Note: the PDK is modified. The flow below ran on ASAP7 with modified .lib files, in which the cells' delays, pin capacitances and power were randomly rescaled. The results are therefore not those of the original ASAP7. The other PDK files (.lef, .gds, wire RC) are unchanged.

--- config.mk ---
export PLATFORM = asap7
export DESIGN_NAME = byte_serial_addsub
export DESIGN_NICKNAME = d
export VERILOG_FILES = /design/src/rtl/byte_serial_addsub.sv
export SDC_FILE = /design/constraint.sdc
export NUM_CORES = 1
export LEC_CHECK = 0
export BUFFER_PORTS_ARGS = -buffer_cell BUFx2_ASAP7_75t_R
export CAP_MARGIN = 10
export CORE_MARGIN = 0.75
export CORE_UTILIZATION = 64
export CORNER = WC
export CTS_CLUSTER_SIZE = 14
export DETAILED_ROUTE_END_ITERATION = 8
export PLACE_DENSITY = 0.92
export SETUP_SLACK_MARGIN = 40.0
export SLEW_MARGIN = 20
export SYNTH_ARGS = -nofsm -noshare
export SYNTH_HDL_FRONTEND = slang
export SYNTH_SLANG_ARGS = --single-unit
export WC_NLDM_LIB_FILES = /design/modified/asap7sc7p5t_AO_RVT_SS_nldm_211120.lib /design/modified/asap7sc7p5t_INVBUF_RVT_SS_nldm_220122.lib /design/modified/asap7sc7p5t_OA_RVT_SS_nldm_211120.lib /design/modified/asap7sc7p5t_SIMPLE_RVT_SS_nldm_211120.lib /design/modified/asap7sc7p5t_SEQ_RVT_SS_nldm_220123.lib
--- constraint.sdc ---
# times in ps, capacitances in fF
create_clock -name clk -period 1550 [get_ports clk]
set_clock_uncertainty 15 [all_clocks]
set_input_delay 77.5 -clock clk [delete_from_list [all_inputs] [get_ports clk]]
set_output_delay 77.5 -clock clk [all_outputs]
set_load 0.5 [all_outputs]
--- src/rtl/byte_serial_addsub.sv ---
// Byte-serial 32-bit adder/subtractor: one byte per cycle, LSB first, then streams the result out.
// Optional saturation signalling is built when BYTE_SERIAL_ADDSUB_SAT_EN is defined.
module byte_serial_addsub (
  input  logic        clk,
  input  logic        rst_n,
  input  logic        in_valid,
  output logic        in_ready,
  input  logic [31:0] a,
  input  logic [31:0] b,
  input  logic        sub,
  input  logic        is_signed,
  output logic        out_valid,
  input  logic        out_ready,
  output logic [7:0]  out_byte,
  output logic        out_last,
  output logic        sat_enable,
  output logic        sat_sign,
  output logic        sat_last
);

  typedef enum logic [1:0] {IDLE = 2'd0, CALC = 2'd1, EMIT = 2'd2} state_t;

  state_t      r_state;
  logic [31:0] r_a;
  logic [31:0] r_b;
  logic        r_sub;
  logic        r_carry;
  logic [1:0]  r_idx;
  logic [31:0] r_res;
  logic        r_in_ready;
  logic        r_out_valid;
  logic [7:0]  r_out_byte;
  logic        r_out_last;

  logic [7:0]  w_a_byte;
  logic [7:0]  w_b_byte;
  logic [8:0]  w_sum;
  logic [1:0]  w_nidx;
  logic        w_accept;
  logic        w_calc_done;
  logic        w_emit_take;
  logic        w_emit_last;

  // Byte slice adder; subtraction is A + ~B with the initial carry set to 1.
  always_comb begin
    w_a_byte    = r_a[{r_idx, 3'b000} +: 8];
    w_b_byte    = r_sub ? ~r_b[{r_idx, 3'b000} +: 8] : r_b[{r_idx, 3'b000} +: 8];
    w_sum       = {1'b0, w_a_byte} + {1'b0, w_b_byte} + {8'd0, r_carry};
    w_nidx      = r_idx + 2'd1;
    w_accept    = (r_state == IDLE) && in_valid && r_in_ready;
    w_calc_done = (r_state == CALC) && (r_idx == 2'd3);
    w_emit_take = (r_state == EMIT) && r_out_valid && out_ready;
    w_emit_last = w_emit_take && (r_idx == 2'd3);
  end

  // Control FSM with registered handshake and data outputs.
  always_ff @(posedge clk or negedge rst_n) begin
    if (!rst_n) begin
      r_state     <= IDLE;
      r_a         <= 32'd0;
      r_b         <= 32'd0;
      r_sub       <= 1'b0;
      r_carry     <= 1'b0;
      r_idx       <= 2'd0;
      r_res       <= 32'd0;
      r_in_ready  <= 1'b0;
      r_out_valid <= 1'b0;
      r_out_byte  <= 8'h00;
      r_out_last  <= 1'b0;
    end else begin
      case (r_state)
        IDLE: begin
          r_in_ready <= 1'b1;
          if (w_accept) begin
            r_a        <= a;
            r_b        <= b;
            r_sub      <= sub;
            r_carry    <= sub;
            r_idx      <= 2'd0;
            r_in_ready <= 1'b0;
            r_state    <= CALC;
          end
        end
        CALC: begin
          r_res[{r_idx, 3'b000} +: 8] <= w_sum[7:0];
          r_carry <= w_sum[8];
          r_idx   <= w_nidx;
          // Byte 0 was stored three cycles ago, so it can be presented now.
          if (r_idx == 2'd3) begin
            r_state     <= EMIT;
            r_out_valid <= 1'b1;
            r_out_byte  <= r_res[7:0];
            r_out_last  <= 1'b0;
          end
        end
        EMIT: begin
          if (w_emit_last) begin
            r_state     <= IDLE;
            r_out_valid <= 1'b0;
            r_out_byte  <= 8'h00;
            r_out_last  <= 1'b0;
            r_in_ready  <= 1'b1;
            r_idx       <= 2'd0;
          end else if (w_emit_take) begin
            r_idx      <= w_nidx;
            r_out_byte <= r_res[{w_nidx, 3'b000} +: 8];
            r_out_last <= (w_nidx == 2'd3);
          end
        end
        default: begin
          r_state     <= IDLE;
          r_out_valid <= 1'b0;
          r_in_ready  <= 1'b0;
        end
      endcase
    end
  end

  assign in_ready  = r_in_ready;
  assign out_valid = r_out_valid;
  assign out_byte  = r_out_byte;
  assign out_last  = r_out_last;

`ifdef BYTE_SERIAL_ADDSUB_SAT_EN
  logic       r_signed;
  logic       r_ovf;
  logic       r_neg;
  logic       r_sat_enable;
  logic       r_sat_sign;
  logic       r_sat_last;
  logic [7:0] w_low7;
  logic       w_ovf;
  logic       w_neg;

  // Overflow from the top byte: carry into bit 31 comes from the low 7 bits of that byte.
  always_comb begin
    w_low7 = {1'b0, w_a_byte[6:0]} + {1'b0, w_b_byte[6:0]} + {7'd0, r_carry};
    w_ovf  = r_signed ? (w_low7[7] ^ w_sum[8]) : (r_sub ? ~w_sum[8] : w_sum[8]);
    w_neg  = r_signed ? r_a[31] : r_sub;
  end

  // Saturation flags, updated in lockstep with the main FSM transitions.
  always_ff @(posedge clk or negedge rst_n) begin
    if (!rst_n) begin
      r_signed     <= 1'b0;
      r_ovf        <= 1'b0;
      r_neg        <= 1'b0;
      r_sat_enable <= 1'b0;
      r_sat_sign   <= 1'b0;
      r_sat_last   <= 1'b0;
    end else if (w_accept) begin
      r_signed <= is_signed;
      r_ovf    <= 1'b0;
      r_neg    <= 1'b0;
    end else if (w_calc_done) begin
      r_ovf        <= w_ovf;
      r_neg        <= w_neg;
      r_sat_enable <= w_ovf;
      r_sat_sign   <= w_neg;
      r_sat_last   <= 1'b0;
    end else if (w_emit_last) begin
      r_sat_enable <= 1'b0;
      r_sat_sign   <= 1'b0;
      r_sat_last   <= 1'b0;
    end else if (w_emit_take) begin
      r_sat_enable <= r_ovf;
      r_sat_sign   <= r_neg;
      r_sat_last   <= r_signed && (w_nidx == 2'd3);
    end else begin
      r_sat_last <= r_sat_last;
    end
  end

  assign sat_enable = r_sat_enable;
  assign sat_sign   = r_sat_sign;
  assign sat_last   = r_sat_last;
`else
  logic w_unused;
  assign w_unused   = is_signed;
  assign sat_enable = 1'b0;
  assign sat_sign   = 1'b0;
  assign sat_last   = 1'b0;
`endif

endmodule

--- asap7_excerpts/config.mk ---
# Some lines of asap7/config.mk
# A value set with ?= is a default, which the design's own settings replace.
export DONT_USE_CELLS          = *x1p*_ASAP7* *xp*_ASAP7*
export DONT_USE_CELLS          += SDF* ICG*
export PLACE_DENSITY ?= 0.60
export MIN_ROUTING_LAYER       ?= M2
export MIN_CLK_ROUTING_LAYER   ?= M4
export MAX_ROUTING_LAYER       ?= M7
--- asap7_excerpts/tech.lef ---
# Some lines of asap7/lef/asap7_tech_1x_201209.lef
LAYER M1
  TYPE ROUTING ;
  DIRECTION VERTICAL ;
  PITCH 0.036 ;
  WIDTH 0.018 ;
END M1
LAYER M2
  TYPE ROUTING ;
  DIRECTION HORIZONTAL ;
  WIDTH 0.018 ;
  PITCH 0.045 0.036 ;
END M2
LAYER M3
  TYPE ROUTING ;
  DIRECTION VERTICAL ;
  PITCH 0.036 ;
  WIDTH 0.018 ;
END M3
LAYER M4
  TYPE ROUTING ;
  DIRECTION HORIZONTAL ;
  PITCH 0.048 ;
  WIDTH 0.024 ;
END M4
LAYER M5
  TYPE ROUTING ;
  DIRECTION VERTICAL ;
  PITCH 0.048 ;
  WIDTH 0.024 ;
END M5
LAYER M6
  TYPE ROUTING ;
  DIRECTION HORIZONTAL ;
  PITCH 0.064 ;
  WIDTH 0.032 ;
END M6
LAYER M7
  TYPE ROUTING ;
  DIRECTION VERTICAL ;
  PITCH 0.064 ;
  WIDTH 0.032 ;
  TYPE ROUTING ;
  DIRECTION VERTICAL ;
END M7
# Some lines of asap7/lef/asap7sc7p5t_28_R_1x_220121a.lef
SITE asap7sc7p5t
  CLASS CORE ;
  SIZE 0.054 BY 0.270 ;
END asap7sc7p5t
--- asap7_excerpts/setRC.tcl ---
# Some lines of asap7/setRC.tcl
# kohm/um and fF/um, for estimates until the routed wires are extracted.
set_layer_rc -layer M2 -resistance 4.62311E-02 -capacitance 1.84542E-01
set_layer_rc -layer M3 -resistance 3.63251E-02 -capacitance 1.53955E-01
set_layer_rc -layer M4 -resistance 2.03083E-02 -capacitance 1.89434E-01
set_layer_rc -layer M5 -resistance 1.93005E-02 -capacitance 1.71593E-01
set_layer_rc -layer M6 -resistance 1.18619E-02 -capacitance 1.76146E-01
set_layer_rc -layer M7 -resistance 1.25311E-02 -capacitance 1.47030E-01
set_wire_rc -signal -resistance 3.23151E-02 -capacitance 1.73323E-01
set_wire_rc -clock -resistance 5.13971E-02 -capacitance 1.44549E-01
--- asap7_excerpts/modified/cells.lib ---
/* modified .lib (not the original values) */
/* Excerpt of the modified library that the flow read. Cells: for some kinds of gate, the type with
   the most instances after synthesis of run 1. Some cells of the worst setup path after layout of
   run 1 are included. Delay tables are given for some arcs of that path, cut to the rows and
   columns near its slews and loads. Where several tables fit an arc's edges, the slowest sets its
   delay; tables that set no delay on this path are left out. Further tables are examples, with
   their first few index points only. Units and nominal conditions, the same in each file, are given
   once. Everything else is left out. */
/* /design/modified/asap7sc7p5t_AO_RVT_SS_nldm_211120.lib (modified) */
library (asap7sc7p5t_AO_RVT_SS_nldm_211120) {
  delay_model : table_lookup;
  capacitive_load_unit (1,ff);
  leakage_power_unit : "1pW";
  time_unit : "1ps";
  voltage_unit : "1V";
  input_threshold_pct_fall : 50;
  input_threshold_pct_rise : 50;
  nom_voltage : 0.63;
  output_threshold_pct_fall : 50;
  output_threshold_pct_rise : 50;
  slew_lower_threshold_pct_fall : 10;
  slew_lower_threshold_pct_rise : 10;
  slew_upper_threshold_pct_fall : 90;
  slew_upper_threshold_pct_rise : 90;
  lu_table_template (delay_template_7x7_x1) {
    variable_1 : input_net_transition;
    variable_2 : total_output_net_capacitance;
  }
  power_lut_template (power_template_7x7_x1) {
    variable_1 : input_transition_time;
    variable_2 : total_output_net_capacitance;
  }
  cell (AO21x1_ASAP7_75t_R) {
    area : 0.08748;
    leakage_power () {
      value : 2249.75;
    }
    pin (Y) {
      direction : output;
      function : "(A1 * A2) + (B)";
      max_capacitance : 46.08;
      internal_power () {
        related_pin : "B";
        when : "(!A1 * !A2)";
        rise_power (power_template_7x7_x1) {
          index_1 ("5, 10, 20");
          index_2 ("0.72, 1.44");
          values ( \
            "0.161006, 0.166288", \
            "0.156343, 0.161829", \
            "0.147768, 0.152622" \
          );
        }
      }
    }
    pin (A1) {
      direction : input;
      capacitance : 0.550521;
    }
    pin (A2) {
      direction : input;
      capacitance : 0.56523;
    }
    pin (B) {
      direction : input;
      capacitance : 0.566181;
    }
  }
  cell (AO221x1_ASAP7_75t_R) {
    area : 0.1458;
    pin (Y) {
      direction : output;
      function : "(A1 * A2) + (B1 * B2) + (C)";
      max_capacitance : 46.08;
      timing () {
        related_pin : "C";
        timing_sense : positive_unate;
        timing_type : combinational;
        when : "(A1 * !A2 * B1 * !B2)";
        cell_fall (delay_template_7x7_x1) {
          index_1 ("5, 10, 20, 40");
          index_2 ("1.44, 2.88, 5.76");
          values ( \
            "36.051, 42.5557, 53.7391", \
            "36.9325, 43.4555, 54.6349", \
            "38.5178, 45.0517, 56.2489", \
            "41.7142, 48.2436, 59.4451" \
          );
        }
      }
    }
    pin (A1) {
      direction : input;
      capacitance : 0.467756;
    }
    pin (A2) {
      direction : input;
      capacitance : 0.432995;
    }
    pin (B1) {
      direction : input;
      capacitance : 0.517512;
    }
    pin (B2) {
      direction : input;
      capacitance : 0.482635;
    }
    pin (C) {
      direction : input;
      capacitance : 0.479248;
    }
  }
}
/* /design/modified/asap7sc7p5t_INVBUF_RVT_SS_nldm_220122.lib (modified) */
library (asap7sc7p5t_INVBUF_RVT_SS_nldm_211120) {
  lu_table_template (delay_template_7x7_x1) {
    variable_1 : input_net_transition;
    variable_2 : total_output_net_capacitance;
  }
  cell (BUFx2_ASAP7_75t_R) {
    area : 0.0729;
    leakage_power () {
      value : 2093.35;
    }
    pin (Y) {
      direction : output;
      function : "A";
      max_capacitance : 92.16;
      timing () {
        related_pin : "A";
        timing_sense : positive_unate;
        timing_type : combinational;
        cell_rise (delay_template_7x7_x1) {
          index_1 ("40, 80, 160");
          index_2 ("23.04, 46.08");
          values ( \
            "61.1559, 103.234", \
            "67.1278, 109.202", \
            "75.4213, 117.417" \
          );
        }
      }
    }
    pin (A) {
      direction : input;
      capacitance : 0.541955;
    }
  }
  cell (INVx1_ASAP7_75t_R) {
    area : 0.04374;
    leakage_power () {
      value : 1244.6;
    }
    pin (Y) {
      direction : output;
      function : "!A";
      max_capacitance : 46.08;
      timing () {
        related_pin : "A";
        timing_sense : negative_unate;
        timing_type : combinational;
        cell_fall (delay_template_7x7_x1) {
          index_1 ("40, 80");
          index_2 ("2.88, 5.76");
          values ( \
            "15.6429, 22.4775", \
            "21.5736, 30.0586" \
          );
        }
      }
    }
    pin (A) {
      direction : input;
      capacitance : 0.451437;
    }
  }
}
/* /design/modified/asap7sc7p5t_OA_RVT_SS_nldm_211120.lib (modified) */
library (asap7sc7p5t_OA_RVT_SS_nldm_211120) {
  lu_table_template (delay_template_7x7_x1) {
    variable_1 : input_net_transition;
    variable_2 : total_output_net_capacitance;
  }
  cell (OA211x2_ASAP7_75t_R) {
    area : 0.11664;
    pin (Y) {
      direction : output;
      function : "(A1 * B * C) + (A2 * B * C)";
      max_capacitance : 92.16;
      timing () {
        related_pin : "B";
        timing_sense : positive_unate;
        timing_type : combinational;
        when : "(A1 * A2 * C)";
        cell_fall (delay_template_7x7_x1) {
          index_1 ("5, 10, 20");
          index_2 ("1.44, 2.88");
          values ( \
            "28.9715, 32.3859", \
            "29.9029, 33.3268", \
            "31.6643, 35.0868" \
          );
        }
      }
    }
    pin (A1) {
      direction : input;
      capacitance : 0.352964;
    }
    pin (A2) {
      direction : input;
      capacitance : 0.375494;
    }
    pin (B) {
      direction : input;
      capacitance : 0.284655;
    }
    pin (C) {
      direction : input;
      capacitance : 0.292622;
    }
  }
  cell (OA21x2_ASAP7_75t_R) {
    area : 0.10206;
    leakage_power () {
      value : 2420.81;
    }
    pin (Y) {
      direction : output;
      function : "(A1 * B) + (A2 * B)";
      max_capacitance : 92.16;
    }
    pin (A1) {
      direction : input;
      capacitance : 0.400144;
    }
    pin (A2) {
      direction : input;
      capacitance : 0.423481;
    }
    pin (B) {
      direction : input;
      capacitance : 0.414654;
    }
  }
}
/* /design/modified/asap7sc7p5t_SIMPLE_RVT_SS_nldm_211120.lib (modified) */
library (asap7sc7p5t_SIMPLE_RVT_SS_nldm_211120) {
  lu_table_template (delay_template_7x7_x1) {
    variable_1 : input_net_transition;
    variable_2 : total_output_net_capacitance;
  }
  power_lut_template (power_template_7x7_x1) {
    variable_1 : input_transition_time;
    variable_2 : total_output_net_capacitance;
  }
  cell (AND2x2_ASAP7_75t_R) {
    area : 0.08748;
    leakage_power () {
      value : 2619.81;
    }
    pin (Y) {
      direction : output;
      function : "(A * B)";
      max_capacitance : 92.16;
    }
    pin (A) {
      direction : input;
      capacitance : 0.460921;
    }
    pin (B) {
      direction : input;
      capacitance : 0.5051;
    }
  }
  cell (AND4x1_ASAP7_75t_R) {
    area : 0.10206;
    pin (Y) {
      direction : output;
      function : "(A * B * C * D)";
      max_capacitance : 46.08;
      timing () {
        related_pin : "B";
        timing_sense : positive_unate;
        timing_type : combinational;
        cell_fall (delay_template_7x7_x1) {
          index_1 ("20, 40");
          index_2 ("0.72, 1.44");
          values ( \
            "23.8212, 27.3779", \
            "29.3362, 32.9716" \
          );
        }
      }
    }
    pin (A) {
      direction : input;
      capacitance : 0.569653;
    }
    pin (B) {
      direction : input;
      capacitance : 0.526269;
    }
    pin (C) {
      direction : input;
      capacitance : 0.522528;
    }
    pin (D) {
      direction : input;
      capacitance : 0.542275;
    }
  }
  cell (FAx1_ASAP7_75t_R) {
    area : 0.20412;
    pin (CON) {
      direction : output;
      function : "(!A * !B) + (!A * !CI) + (!B * !CI)";
      max_capacitance : 46.08;
      timing () {
        related_pin : "CI";
        timing_sense : negative_unate;
        timing_type : combinational;
        when : "(!A * B)";
        cell_rise (delay_template_7x7_x1) {
          index_1 ("10, 20, 40");
          index_2 ("0.72, 1.44, 2.88");
          values ( \
            "23.448, 31.0614, 45.9118", \
            "25.6103, 33.2293, 48.1542", \
            "30.5272, 38.0324, 53.109" \
          );
        }
      }
    }
    pin (SN) {
      direction : output;
      function : "(A * B * !CI) + (A * !B * CI) + (!A * B * CI) + (!A * !B * !CI)";
      max_capacitance : 46.08;
    }
    pin (A) {
      direction : input;
      capacitance : 1.61416;
    }
    pin (B) {
      direction : input;
      capacitance : 1.76618;
    }
    pin (CI) {
      direction : input;
      capacitance : 1.34026;
    }
  }
  cell (MAJx2_ASAP7_75t_R) {
    area : 0.13122;
    leakage_power () {
      value : 5058.42;
    }
    pin (Y) {
      direction : output;
      function : "(A * B) + (A * C) + (B * C)";
      max_capacitance : 92.16;
    }
    pin (A) {
      direction : input;
      capacitance : 0.533645;
    }
    pin (B) {
      direction : input;
      capacitance : 1.00438;
    }
    pin (C) {
      direction : input;
      capacitance : 0.847316;
    }
  }
  cell (NAND2x1_ASAP7_75t_R) {
    area : 0.08748;
    leakage_power () {
      value : 1815.42;
    }
    pin (Y) {
      direction : output;
      function : "(!A) + (!B)";
      max_capacitance : 46.08;
      timing () {
        related_pin : "A";
        timing_sense : negative_unate;
        timing_type : combinational;
        cell_fall (delay_template_7x7_x1) {
          index_1 ("80, 160, 320");
          index_2 ("0.72, 1.44");
          values ( \
            "11.1963, 13.798", \
            "13.8574, 17.586", \
            "16.1658, 21.6007" \
          );
        }
      }
    }
    pin (A) {
      direction : input;
      capacitance : 0.841658;
    }
    pin (B) {
      direction : input;
      capacitance : 0.841244;
    }
  }
  cell (NOR2x1_ASAP7_75t_R) {
    area : 0.08748;
    leakage_power () {
      value : 1284.9;
    }
    pin (Y) {
      direction : output;
      function : "(!A * !B)";
      max_capacitance : 46.08;
      timing () {
        related_pin : "A";
        timing_sense : negative_unate;
        timing_type : combinational;
        cell_rise (delay_template_7x7_x1) {
          index_1 ("5, 10");
          index_2 ("0.72, 1.44");
          values ( \
            "6.8329, 9.11145", \
            "7.63263, 9.92809" \
          );
        }
      }
      internal_power () {
        related_pin : "B";
        rise_power (power_template_7x7_x1) {
          index_1 ("5, 10");
          index_2 ("0.72, 1.44, 2.88");
          values ( \
            "0.257851, 0.261603, 0.263664", \
            "0.250937, 0.255439, 0.259204" \
          );
        }
      }
    }
    pin (A) {
      direction : input;
      capacitance : 0.789772;
    }
    pin (B) {
      direction : input;
      capacitance : 0.802749;
    }
  }
  cell (OR3x1_ASAP7_75t_R) {
    area : 0.08748;
    leakage_power () {
      value : 2223.22;
    }
    pin (Y) {
      direction : output;
      function : "(A) + (B) + (C)";
      max_capacitance : 46.08;
    }
    pin (A) {
      direction : input;
      capacitance : 0.455819;
    }
    pin (B) {
      direction : input;
      capacitance : 0.424049;
    }
    pin (C) {
      direction : input;
      capacitance : 0.424482;
    }
  }
  cell (OR4x1_ASAP7_75t_R) {
    area : 0.10206;
    pin (Y) {
      direction : output;
      function : "(A) + (B) + (C) + (D)";
      max_capacitance : 46.08;
      timing () {
        related_pin : "C";
        timing_sense : positive_unate;
        timing_type : combinational;
        cell_fall (delay_template_7x7_x1) {
          index_1 ("5, 10");
          index_2 ("1.44, 2.88, 5.76");
          values ( \
            "55.9407, 65.0406, 80.0746", \
            "56.8313, 65.917, 80.9681" \
          );
        }
      }
    }
    pin (A) {
      direction : input;
      capacitance : 0.45981;
    }
    pin (B) {
      direction : input;
      capacitance : 0.4232;
    }
    pin (C) {
      direction : input;
      capacitance : 0.419858;
    }
    pin (D) {
      direction : input;
      capacitance : 0.435705;
    }
  }
  cell (TIEHIx1_ASAP7_75t_R) {
    area : 0.04374;
    leakage_power () {
      value : 2.07648;
    }
    pin (H) {
      direction : output;
      function : "1";
    }
  }
  cell (XNOR2x2_ASAP7_75t_R) {
    area : 0.16038;
    leakage_power () {
      value : 5051.14;
    }
    pin (Y) {
      direction : output;
      function : "(A * B) + (!A * !B)";
      max_capacitance : 92.16;
      timing () {
        related_pin : "B";
        timing_sense : positive_unate;
        timing_type : combinational;
        when : "A";
        cell_fall (delay_template_7x7_x1) {
          index_1 ("10, 20, 40");
          index_2 ("1.44, 2.88, 5.76");
          values ( \
            "22.1938, 25.1936, 30.0631", \
            "23.4432, 26.4502, 31.3039", \
            "25.9378, 28.9346, 33.7681" \
          );
        }
      }
    }
    pin (A) {
      direction : input;
      capacitance : 0.929257;
    }
    pin (B) {
      direction : input;
      capacitance : 0.884555;
    }
  }
}
/* /design/modified/asap7sc7p5t_SEQ_RVT_SS_nldm_220123.lib (modified) */
library (asap7sc7p5t_SEQ_RVT_SS_nldm_220123) {
  lu_table_template (delay_template_7x7) {
    variable_1 : input_net_transition;
    variable_2 : total_output_net_capacitance;
  }
  power_lut_template (passive_power_template_7x1) {
    variable_1 : input_transition_time;
  }
  cell (DFFASRHQNx1_ASAP7_75t_R) {
    area : 0.37908;
    leakage_power () {
      value : 6967.64;
    }
    pin (QN) {
      direction : output;
      function : "IQN";
      max_capacitance : 46.08;
      timing () {
        related_pin : "CLK";
        timing_sense : non_unate;
        timing_type : rising_edge;
        cell_rise (delay_template_7x7) {
          index_1 ("10, 20");
          index_2 ("5.76, 11.52, 23.04");
          values ( \
            "95.7409, 126.39, 185.046", \
            "98.686, 129.332, 187.989" \
          );
        }
      }
    }
    pin (CLK) {
      direction : input;
      capacitance : 0.460021;
      internal_power () {
        when : "(!D * !RESETN * !SETN * !QN)";
        rise_power (passive_power_template_7x1) {
          index_1 ("5, 10");
          values ( \
            "0.254722, 0.252835" \
          );
        }
      }
    }
    pin (D) {
      direction : input;
      capacitance : 0.55948;
    }
    pin (RESETN) {
      direction : input;
      capacitance : 0.746267;
    }
    pin (SETN) {
      direction : input;
      capacitance : 1.08799;
    }
    ff (IQN,IQNN) {
      clear : "!SETN";
      clocked_on : "CLK";
      next_state : "!D";
      preset : "!RESETN";
    }
  }
}
The following results are with the modified .lib, not the original.
; ---- After elaboration in Yosys (flattened, before gate mapping)
; Cells that the tools add are included.
[classes]
add_sub_neg = 4
n_eq_ne = 8
shifts = 5
mux = 26
bitwise = 3
n_reduce_logical = 16
[ops]
columns = op, count
row1 = 32-bit by 6-bit variable part select with 8-bit output, 3
row2 = 32-bit bitwise mux, 1
row3 = 8-bit two-way mux, 4
row4 = 8-bit by 7-bit variable shift with 32-bit output (first input constant), 1
row5 = 8-bit by 7-bit variable part select with 32-bit output, 1
row6 = 8-bit one-hot mux with 2 select lines, 1
row7 = 2-bit two-way mux, 6
row8 = 2-bit one-hot mux with 3 select lines, 2
row9 = 3-bit AND reduction, 4
row10 = 8-bit by 8-bit adder with 9-bit output, 1
row11 = 9-bit by 1-bit adder with 9-bit output, 1
row12 = 1-bit two-way mux, 8
row13 = 8-bit inverter, 1
row14 = 5-bit negation with 7-bit output, 1
row15 = 2-bit equality test (second input constant), 3
row16 = 1-bit one-hot mux with 3 select lines, 2
row17 = 2-bit AND reduction, 3
row18 = 1-bit logical AND, 5
row19 = 2-bit != test (second input constant), 2
row20 = 1-bit one-hot mux with 2 select lines, 2
row21 = 2-bit nonzero test, 2
row22 = 3-bit != test (second input constant), 1
row23 = 3-bit nonzero test, 1
row24 = 2-bit by 1-bit adder with 2-bit output (second input constant), 1
row25 = other kinds (4), 5
[totals]
reg_bits = 113
input_bits = 70
elab_cells = 73

; ---- Depth between registers and ports, before layout
; Gate-level depths: netlist of run 1.
[logic_depth]
depth_word = 7
mapped_depth = 19

; ---- Worst setup path before layout of run 1
; No wires, ideal clock.
[synth_timing]
path_type = register to register
startpoint = register r_idx[0]
endpoint = register r_res[31]
setup_time_ps = 7.5
arrival_ps = 579.1
t_required_ps = 1527.5
setup_slack_ps = 948.3
path_stages_with_launch = 19
path_buffers = 6
synth_period_minus_slack_ps = 601.7
cell_sequence = DFFASRHQNx1 > BUFx6f > BUFx2 > BUFx2 > BUFx2 > BUFx2 > OR2x2 > OAI21x1 > AO21x1 > XNOR2x2 > FAx1 > INVx1 > AO32x1 > AO33x2 > AO221x1 > AND4x1 > OR4x1 > OA21x2 > BUFx6f
[synth_via]
elab_chain_len = 7
word_cells_on_any_way = 10
cone_classes = add/sub: 3 / shift: 4 / mux: 2 / bitwise: 1
[synth_rtl]
columns = item, line
row1 = from (decl), 28  ; logic [1:0] r_idx;
row2 = from (signal assigned), 87  ; r_idx <= w_nidx;
row3 = from (signal assigned), 105  ; r_idx <= w_nidx;
row4 = 32-bit by 6-bit variable part select with 8-bit output, 47  ; w_b_byte = r_sub ? ~r_b[{r_idx, 3'b000} +: 8] : r_b[{r_idx, 3'b000} +: 8];
row5 = 8-bit inverter, 47
row6 = 8-bit two-way mux, 47
row7 = 8-bit by 8-bit adder with 9-bit output, 48  ; w_sum = {1'b0, w_a_byte} + {1'b0, w_b_byte} + {8'd0, r_carry};
row8 = 9-bit by 1-bit adder with 9-bit output, 48
row9 = 8-bit by 7-bit variable part select with 32-bit output, 85  ; r_res[{r_idx, 3'b000} +: 8] <= w_sum[7:0];
row10 = 32-bit bitwise mux (*), 85
row11 = "to (signal, indexed assignment)", 85
row12 = to (decl), 29  ; logic [31:0] r_res;
; Mark *: on every way between the ends. The rest lies on a longest branch, timed or not.
; A chain may end at the register's enable or synchronous reset.

; ---- Worst setup path after layout of run 1
; Ends and elaborated chain as after synthesis.

; ---- The excerpt's cells in the synthesized netlist of run 1
[synth_cell_usage]
columns = cell_type, count, total_area_um2
row1 = DFFASRHQNx1, 113, 42.836
row2 = AO21x1, 103, 9.010
row3 = BUFx2, 69, 5.030
row4 = NOR2x1, 68, 5.949
row5 = AND2x2, 58, 5.074
row6 = NAND2x1, 50, 4.374
row7 = INVx1, 44, 1.925
row8 = OA21x2, 34, 3.470
row9 = OA211x2, 24, 2.799
row10 = OR3x1, 18, 1.575
row11 = XNOR2x2, 13, 2.085
row12 = AO221x1, 12, 1.750
row13 = AND4x1, 4, 0.408
row14 = MAJx2, 3, 0.394
row15 = FAx1, 2, 0.408
row16 = OR4x1, 2, 0.204
row17 = TIEHIx1, 1, 0.044
row18 = types not in the excerpt (22), 98, 14.974
row19 = total, 716, 102.308

; ---- Cell delays on the worst setup path of the routed design of run 1
; Extracted parasitics: loads include the wires, and delays are computed at the effective capacitance, not at the whole load.
[layout_path_start]
path_type = register to register
launch_clk_at_ps = 67.3
[layout_arcs]
columns = cell_type, pins, edge_in_out, input_wire_delay_ps, in_slew_ps, output_load_fF, cell_delay_ps, t_out_ps
row1 = DFFASRHQNx1, CLK->QN, rise->rise, 0.0, 11.5, 9.16, 113.7, 181.0
row2 = BUFx2, A->Y, rise->rise, 1.4, 121.0, 38.00, 88.1, 270.5
row3 = NAND2x1, A->Y, rise->fall, 21.1, 183.0, 0.49, 12.9, 304.6
row4 = OA211x2, B->Y, fall->fall, 0.0, 14.6, 1.11, 29.9, 334.5
row5 = AO21x1, B->Y, fall->fall, 0.1, 13.4, 0.89, 24.8, 359.4
row6 = XNOR2x2, B->Y, fall->fall, 0.1, 13.9, 1.43, 22.6, 382.1
row7 = FAx1, CI->CON, fall->rise, 0.1, 10.8, 0.62, 22.6, 404.8
row8 = INVx1, A->Y, rise->fall, 0.0, 43.9, 3.47, 17.5, 422.3
row9 = AO32x1, A1->Y, fall->fall, 0.2, 21.6, 0.56, 31.1, 453.6
row10 = AO33x2, B1->Y, fall->fall, 0.0, 12.0, 1.35, 42.5, 496.1
row11 = AO221x1, C->Y, fall->fall, 0.1, 17.2, 3.15, 45.4, 541.7
row12 = AND4x1, B->Y, fall->fall, 0.6, 31.8, 0.56, 26.3, 568.6
row13 = OR4x1, C->Y, fall->fall, 0.1, 9.9, 2.55, 63.6, 632.2
row14 = OA21x2, A2->Y, fall->fall, 0.5, 37.9, 0.75, 23.8, 656.5
[layout_path_end]
arrival_ps = 656.6
t_required_ps = 1593.3
setup_slack_ps = 936.7

The following results are with the modified .lib, not the original.
==> results_dict.tcl, run 1 <==
set metrics [dict create \
    outcome "finished, final reports clean" \
    synth_top_flop_cell "DFFASRHQNx1" \
    cts_buffer_depth 2 \
    min_path_type "in -> reg" \
    antenna_cells_inserted 0 \
    synth.avg_cell_area_um2 0.143 \
    overflow 0 \
    synth_top_area_cell "DFFASRHQNx1" \
    grt.total_usage 0.122 \
    drtIter0Drc 141 \
    critPathRequiredTime_ps 1593 \
    ys_types 39 \
    end_kind "flip-flop" \
    min_to "r_b[22]$_DFFE_PN0P_" \
    reg2reg_depth 13 \
    rsz0062_at_grt "false" \
    tritoncts "done" \
    max_clock_freq_mhz 1630 \
    cp_slowest_stage_delay_ps 114 \
    cts_setup_buffers 0 \
    die_x_um 14.1 \
    h-tree-depth 4 \
    cts-resized-gates 0 \
    avgViaCountPerCell 7.21 \
    syn2layout_area_growth_pct 12.7 \
    cts_hold_buffers 0 \
    fin_crit_ps 613 \
    synth.yosys.seq_area_share 0.419 \
    place_inst 928 \
    power_density_nw_per_um2 1330 \
    clk_latency_ps 70 \
    gp_congestion 0.599 \
    r2r_slack_ps 937 \
    tns_ps 0 \
    final-hold-violation-count 0 \
    dp_hpwl_um 1290 \
    async_flop_share 1.00 \
    r2r_start "r_idx[0]$_DFFE_PN0P_" \
    layout-drive-gt1-share 0.327 \
    drt_wl_total_um 1890 \
    yosysWarnings 1 \
    r2r_end "r_res[31]$_DFFE_PN0P_" \
    hold_start "b[22]" \
    relSlewSlack 0.0536 \
    netlist_instances 716 \
    netlist_area_um2 102 \
    critPathLaunchType "flip-flop" \
    grt_pass1_vias 6629 \
    hold_depth 2 \
    ir_worst_vdd_v 0.000654 \
    core-area_um2 157 \
    grt_pass1_wl_um 3110 \
    netlist_top_cells_area "DFFASRHQNx1 42%, AO21x1 8.8%, NOR2x1 5.8%" \
    start_util 0.652 \
    cts_buffers 17 \
    dieArea_um2 200 \
    cp_slowest_cell "DFFASRHQNx1" \
    stdcell_area_um2 115 \
    slew_violations 0 \
    synth_largest_type_area_fraction 0.419 \
    ys_ff_latch 113 \
    maxCapViolCount 0 \
    crit_chain "BUFx2 > NAND2x1 > OA211x2 > AO21x1 > XNOR2x2 > FAx1 > INVx1 > AO32x1 > AO33x2 > AO221x1 > AND4x1 > OR4x1 > OA21x2" \
    cts.sinks 113 \
    clk_pin_slew_ps 12 \
    critical_path_arrival_ps 657 \
    wl_per_cell_um 1.97 \
    placed_area_um2 110 \
    num_vias 6906 \
    cts_root_buf "BUFx4" \
    drtAntennaViolNets 0 \
    final_nets 927 \
    power_leakage_nw 1910 \
    grt_max_degree 119 \
    finalCritPeriodShare 0.396 \
    crit_fanout 51 \
    fp.dieH_um 14.1 \
    drc 0 \
    io_buffers 79 \
    setup_viol 0 \
    worst_pin_slew_ps 303 \
    critPathKind "reg -> reg" \
    fin_cells 958 \
    io_pins 84 \
    first_pass_iters 4 \
    rows 46 \
]
placed cells by master, fill, tap and decap left out, types with 18 or more instances in the layout:
cell / count
BUFx2: 81
AO21x1: 103
OA21x2: 34
AND2x2: 58
NAND2x1: 50
NOR2x1: 68
OR3x1: 18
INVx1: 44
TIEHIx1: 113
AO211x2: 22
DFFASRHQNx1: 113
OA211x2: 24
flip-flops by register name, summed over array words and instances, names as in the netlist, 2 cells and up:
name / count
r_idx: 2
r_a: 32
out_byte: 8
r_res: 32
r_state: 2
r_b: 32
per-stage QoR:
| stage | worst slack (ps) | power (mW) | hold slack, ps | utilization |
|---|---|---|---|---|
| after global placement | 958 | 0.0646 | 51.0 | 0.701 |
| after detailed placement | 955 | 0.0647 | 51.2 | 0.701 |
| after global routing | 920 | 0.156 | 5.91 | 0.735 |
| after floorplan | 948 | 0.0608 | 40.2 | - |
| after CTS | 948 | 0.153 | 11.1 | 0.735 |
| final | 937 | 0.153 | 10.3 | 0.735 |
worst max path at each step:
stage | start | to | slack, ps | cells past startpoint
4_1_cts | r_idx[0]$_DFFE_PN0P_ | r_res[31]$_DFFE_PN0P_ | 948 | 13
3_3_place_gp | r_idx[0]$_DFFE_PN0P_ | r_res[31]$_DFFE_PN0P_ | 958 | 13
2_1_floorplan | r_idx[0]$_DFFE_PN0P_ | r_res[31]$_DFFE_PN0P_ | 948 | 18
3_5_place_dp | r_idx[0]$_DFFE_PN0P_ | r_res[31]$_DFFE_PN0P_ | 955 | 13
6_report | r_idx[0]$_DFFE_PN0P_ | r_res[31]$_DFFE_PN0P_ | 937 | 13
5_1_grt | r_idx[0]$_DFFE_PN0P_ | r_res[31]$_DFFE_PN0P_ | 920 | 13
where the power goes:
group	leakage [nW]	total [mW]	internal [mW]	switching, mW
Sequential	472	0.0569	0.0565	0
Combinational	1310	0.00710	0.00212	0.00367
Clock	122	0.0888	0.0590	0.0297
Total	1910	0.153	0.118	0.0334
per-layer routing:
metal  vias to the layer above  GRT usage  wire length (um)
M1                        2583          -                 -
M2                        3736      0.268               631
M3                         511      0.260               994
M4                          74     0.0289               190
M5                           2     0.0425                74
M6                           0          0                 0
M7                           -          0                 0
critical path: cells and delay by family, from the launching register on:
family	cells	cell delay, ps
buffers and inverters	2	106
flip-flops	1	114
AO/OA/AOI/OAI	6	197
AND/OR/NAND/NOR	3	103
adder cells (fa/ha/maj)	1	23
XOR/XNOR	1	23
area by class of cell:
cell class | count | area [um^2]
multi-input combinational | 478 | 51.3
tie | 116 | 5.07
fill | 673 | 41.6
tap | 92 | 2.68
clock buffer | 22 | 4.68
inverter | 46 | 2.04
sequential | 113 | 42.8
clock inverter | 8 | 0.554
timing repair buffer | 83 | 6.11
kinds of logic (layout without fill, tap and decap cells):
group	after synthesis	in the layout	synth area share
buffers and inverters	123	159	0.0788
other	2	116	0.000855
adder cells (fa/ha/maj)	5	5	0.00784
XOR/XNOR	14	14	0.0219
flip-flops	113	113	0.419
AO/OA/AOI/OAI	238	238	0.279
AND/OR/NAND/NOR	221	221	0.193
synthesized netlist by cell type (all sizes together) (3+ instances only):
library cell  number
BUF               77
MAJ                3
AO21             103
NAND2             50
OAI21             11
AND2              59
INV               46
AO32               3
OA22               3
DFFASRHQN        113
OR2                8
AO221             12
AND4               4
XNOR2             13
OA21              34
OA211             24
AO211             22
AND3               8
OR3               18
NOR2              68
AOI211            15
AOI221             3
No activity file was read; power rests on OpenSTA's default activity.
==> run 2: changes to the inputs <==
- CORE_UTILIZATION: 64 -> 60
- PLACE_DENSITY: 0.92 -> 0.88
- clock period: 1550 -> 620 ps (I/O delays scaled with it)
The following results are with the modified .lib, not the original.
==> run 2 against run 1 <==
Against the previous run: register-to-register slack worse by 840 ps; power increased by 150%; global-route usage is 1.4 points higher; combinational power rose to 4.2 times the previous value; fmax increased by 17%; clock-buffer cell count shrank 3; first-iteration DRC count increased by 110%; setup slack got worse by 840 ps; largest power group unchanged.
==> results_dict.tcl, run 2 (synthesized netlist as in run 1, its figures left out) <==
set metrics [dict create \
    cts.sinks 113 \
    fp.dieH_um 14.6 \
    dp_hpwl_um 1270 \
    fin_crit_ps 523 \
    first_pass_iters 4 \
    slew_violations 0 \
    wl_m4_um 274 \
    cts_buffers 17 \
    cts-resized-gates 0 \
    dp_slack_ps 108 \
    finalCritPeriodShare 0.844 \
    fill_cells 626 \
    final_cell_mix "254 x BUFx2, 113 x DFFASRHQNx1, 113 x TIEHIx1" \
    cp_slowest_stage_delay_ps 83 \
    relSlewSlack 0.365 \
    max_clock_freq_mhz 1910 \
    outcome "finished, final reports clean" \
    tritoncts "done" \
    core-area_um2 169 \
    tns_ps 0 \
    dieArea_um2 212 \
    ir_worst_vdd_v 0.00164 \
    layout-drive-gt1-share 0.441 \
    whs_ps 3.07 \
    layout_commonest_cell "BUFx2" \
    wl_per_cell_um 2.01 \
    r2r_slack_ps 97 \
    maxCapViolCount 0 \
    final-hold-violation-count 0 \
    drtAntennaViolNets 0 \
    crit_chain "BUFx5 > NAND2x1 > OA211x2 > AO21x1 > XNOR2x2 > FAx1 > INVx1 > AO32x1 > AO33x2 > AO221x1 > AND4x1 > OR4x1 > OA21x2" \
    wl_m3_um 1240 \
    setup_viol 0 \
    rows 48 \
    grt_pass1_wl_um 3690 \
    h-tree-depth 4 \
    drtIter0Drc 291 \
    drc 0 \
    antenna_cells_inserted 0 \
    die_x_um 14.6 \
    start_util 0.607 \
    register_area_um2 42.8 \
    io_buffers 79 \
    syn2layout_area_growth_pct 25.9 \
    critPathLaunchType "flip-flop" \
    avgViaCountPerCell 7.04 \
    power_leakage_nw 2150 \
    io_pins 84 \
    drt-m2-wl_um 717 \
    grt_max_degree 69 \
    grt.total_usage 0.136 \
    end_kind "flip-flop" \
    num_vias 8035 \
    gp_congestion 0.589 \
    rsz0062_at_grt "false" \
    power_density_nw_per_um2 2910 \
    min_path_type "in -> reg" \
    critPathRequiredTime_ps 662 \
    overflow 0 \
    critPathKind "reg -> reg" \
    clk_pin_slew_ps 12 \
    worst_pin_slew_ps 203 \
    multi_input_area_um2 51.3 \
    fin_ws_ps 96.6 \
    drt_wl_total_um 2300 \
    critical_path_arrival_ps 566 \
    grt_pass1_vias 7546 \
    crit_fanout 51 \
    cts_buffer_depth 2 \
    cp_slowest_cell "DFFASRHQNx1" \
    reg_top3 "r_a x32, r_b x32, r_res x32" \
    final_nets 1106 \
    clk_latency_ps 67 \
    cts_root_buf "BUFx4" \
]
==> run 2: cell count changes in the layout (fill, tap and decap cells not counted), sizes merged <==
cell / previous run / this run
CKINVDC: 0 / 1
INV: 54 / 57
BUF: 105 / 281
==> run 2: through the flow <==
step	power, mW	utilization	cell area, um^2	instances
final	0.375	0.764	129	1142
after global routing	0.383	0.764	129	1142
after CTS	0.371	0.759	128	1137
after detailed placement	0.159	0.657	111	938
after global placement	0.159	0.657	111	938
after floorplan	0.149	-	107	830
==> run 2: path summary, 6_finish.rpt <==
kind | to | start | depth (start not counted)
max in group asynchronous | r_a[31]$_DFFE_PN0P_ | rst_n | 5
min in group asynchronous | out_byte[3]$_DFFE_PN0P_ | rst_n | 6
min reg2reg | r_res[11]$_DFFE_PN0P_ | r_res[11]$_DFFE_PN0P_ | 2
min | r_b[13]$_DFFE_PN0P_ | b[13] | 4
max | r_res[31]$_DFFE_PN0P_ | r_idx[0]$_DFFE_PN0P_ | 13
max reg2reg | r_res[31]$_DFFE_PN0P_ | r_idx[0]$_DFFE_PN0P_ | 13
==> run 2: cell type report <==
class,count,area share
clock inverters,12,0.00849
clock buffers,19,0.0302
repair buffers,262,0.153
well taps,96,0.0217
multi-input cells,478,0.398
tie cells,116,0.0394
inverters,46,0.0158
flip-flops and latches,113,0.333
==> run 2: worst max-delay path, delay by kind of cell (launching register included) <==
kind	cells	cell delay, ps
simple gates	3	99
compound gates	6	199
buf+inv	2	61
flops	1	83
xor+xnor	1	23
fa+ha+maj	1	22
==> run 2: timing repair <==
item / 4_1_cts / 5_1_grt
endpoints found under the hold margin: 123 / 6
hold buffers: 168 / 3
setup buffers: 0 / 0
==> run 2: power by group <==
part | leakage (nW) | switching, mW | internal [mW] | total (mW)
Clock | 112 | 0.0758 | 0.128 | 0.203
Combinational | 1560 | 0.0127 | 0.0153 | 0.0295
Sequential | 472 | 0 | 0.141 | 0.142
==> run 2: per-layer routing <==
| metal | part of all wire | vias up | GRT usage |
|---|---|---|---|
| M2 | 0.31 | 4247 | 0.299 |
| M1 | - | 2942 | - |
| M4 | 0.12 | 81 | 0.0294 |
| M7 | 0 | - | 0 |
| M3 | 0.54 | 765 | 0.299 |
| M6 | 0 | 0 | 0 |
| M5 | 0.029 | 0 | 0.0329 |
==> run 3: changes to the inputs <==
- clock period: 620 -> 545 ps (I/O delays scaled with it)
The following results are with the modified .lib, not the original.
==> run 3 against run 2 <==
Against the previous run: clock-buffer cell count grew 2; global-route usage grew 0.74 points; cell area grew 1.4%; critical path type unchanged; sequential share of layout area shrank 0.45 points; worst hold slack lost 1.0 ps; critical endpoint unchanged; cell count grew 1.4%; sequential cell count is the same; die area is the same; utilization grew 1.0 points.
==> results_dict.tcl, run 3 (synthesized netlist as in run 1, its figures left out) <==
set metrics [dict create \
    die_x_um 14.6 \
    cts_buffer_depth 2 \
    crit_family "compound AO/OA/AOI/OAI gates" \
    drt_wl_total_um 2500 \
    cts_setup_buffers 0 \
    drtAntennaViolNets 0 \
    netSwitchingPower_mw 0.105 \
    num_vias 8415 \
    max_clock_freq_mhz 2000 \
    layout-drive-gt1-share 0.450 \
    cts.sinks 113 \
    clk_latency_ps 69 \
    cts_buffers 17 \
    place_inst 939 \
    io_pins 84 \
    final_cell_mix "268 x BUFx2, 113 x DFFASRHQNx1, 113 x TIEHIx1" \
    p_seq_frac 0.360 \
    antenna_cells_inserted 0 \
    power_density_nw_per_um2 3420 \
    crit_chain "BUFx3 > INVx2 > OAI21x1 > AO21x1 > XNOR2x2 > FAx1 > INVx1 > AO32x1 > AO33x2 > AO221x1 > AND4x1 > OR4x1 > OA21x2" \
    worst_pin_slew_ps 188 \
    grt_pass1_wl_um 3850 \
    register_area_um2 42.8 \
    core-area_um2 169 \
    drc 0 \
    io_buffers 79 \
    gp_congestion 0.592 \
    first_pass_iters 4 \
    ir_worst_vdd_v 0.00178 \
    maxCapViolCount 0 \
    multi_input_area_um2 51.3 \
    final-hold-violation-count 0 \
    rows 48 \
    fp.dieH_um 14.6 \
    rsz0062_at_grt "false" \
    p_sw_frac 0.234 \
    setup_viol 0 \
    tritoncts "done" \
    fill_cells 604 \
    critPathRequiredTime_ps 588 \
    layout_commonest_cell "BUFx2" \
    avgViaCountPerCell 7.27 \
    dp_hpwl_um 1270 \
    dieArea_um2 212 \
    start_util 0.607 \
    cts_root_buf "BUFx4" \
    slew_violations 0 \
    wl_per_cell_um 2.16 \
    power.share.clock 0.560 \
    crit_fanout 22 \
    min_path_type "in -> reg" \
    reg_top3 "r_a x32, r_b x32, r_res x32" \
    clk_pin_slew_ps 12 \
    end_kind "flip-flop" \
    cp_num_buf_inv 3 \
    comb_power_share 0.080 \
    overflow 0 \
    power.internal_mw 0.340 \
    cp_slowest_stage_delay_ps 71 \
    grt_pass1_vias 7612 \
    fin_cells 1158 \
    dp_slack_ps 57.8 \
    finalPower_mw 0.446 \
    drtIter0Drc 201 \
    grt_max_degree 121 \
    whs_ps 2.06 \
    fin_util 0.774 \
    power_leakage_nw 2200 \
    fin_ws_ps 43.7 \
    grt.total_usage 0.144 \
    finalCritPeriodShare 0.920 \
    fin_crit_ps 501 \
    critPathKind "reg -> reg" \
    outcome "finished, final reports clean" \
    critical_path_arrival_ps 544 \
    final_nets 1122 \
    cp_slowest_cell "DFFASRHQNx1" \
    syn2layout_area_growth_pct 27.6 \
    relSlewSlack 0.412 \
    critPathLaunchType "flip-flop" \
    h-tree-depth 4 \
]
run 3: changes by cell type in the layout (fill, tap and decap cells not counted):
cell	change
INVx2	+1
BUFx24	+1
BUFx2	+14
INVx1	-1
INVx4	-2
BUFx16f	+1
CKINVDCx5p33	-1
BUFx4f	+1
INVx3	+1
BUFx12f	+1
run 3: power groups by stage:
stage	clock network, mW	logic, mW	registers [mW]
CTS	0.248	0.0317	0.161
floorplan	0	0.00631	0.163
global route	0.255	0.0371	0.161
detailed placement	0	0.0175	0.163
finish	0.250	0.0356	0.161
global placement	0	0.0174	0.163
run 3: final cells by class:
class / count / area share
clock buffer: 21 / 0.0338
clock inverter: 10 / 0.00525
inverter: 46 / 0.0156
multi-input combinational: 478 / 0.393
sequential: 113 / 0.328
tap: 96 / 0.0214
tie: 116 / 0.0389
timing repair buffer: 278 / 0.164
run 3: metal layers:
| layer | GRT usage | vias to the layer above | routed length [um] |
|---|---|---|---|
| M2 | 0.308 | 4514 | 765 |
| M4 | 0.0328 | 116 | 284 |
| M5 | 0.0309 | 0 | 78 |
| M3 | 0.323 | 811 | 1370 |
| M6 | 0 | 0 | 0 |
| M1 | - | 2974 | - |
| M7 | 0 | - | 0 |
run 3: timing repair:
action                                  4_1_cts  5_1_grt
endpoints found under the setup margin        0        4
endpoints found under the hold margin        99       76
hold buffers                                181        4
resized for setup                             0        2
run 3: per-stage QoR:
stage               instance area (um^2)  TNS, ps
finish                               131        0
global route                         131        0
CTS                                  129        0
detailed placement                   111        0
global placement                     111        0
floorplan                            108    -57.1
run 3: final timing paths:
kind / from / endpoint / slack (ps) / cells past startpoint
worst max-delay path: r_idx[0]$_DFFE_PN0P_ / r_res[31]$_DFFE_PN0P_ / 44 / 13
worst min-delay path: sub / r_sub$_DFFE_PN0P_ / 2 / 4
worst max register to register: r_idx[0]$_DFFE_PN0P_ / r_res[31]$_DFFE_PN0P_ / 44 / 13
worst min register to register: r_res[10]$_DFFE_PN0P_ / r_res[10]$_DFFE_PN0P_ / 51 / 2
max in group asynchronous: rst_n / r_a[3]$_DFFE_PN0P_ / 414 / 8
min in group asynchronous: rst_n / out_byte[4]$_DFFE_PN0P_ / 3 / 6
run 3: worst reg2reg max path: cells and delay by family (launching register included):
kind	cells	stage delay, ps
AO/OA/AOI/OAI	6	179
AND/OR/NAND/NOR	2	88
buffers and inverters	3	83
flip-flops	1	71
XOR/XNOR	1	31
adder cells (fa/ha/maj)	1	25
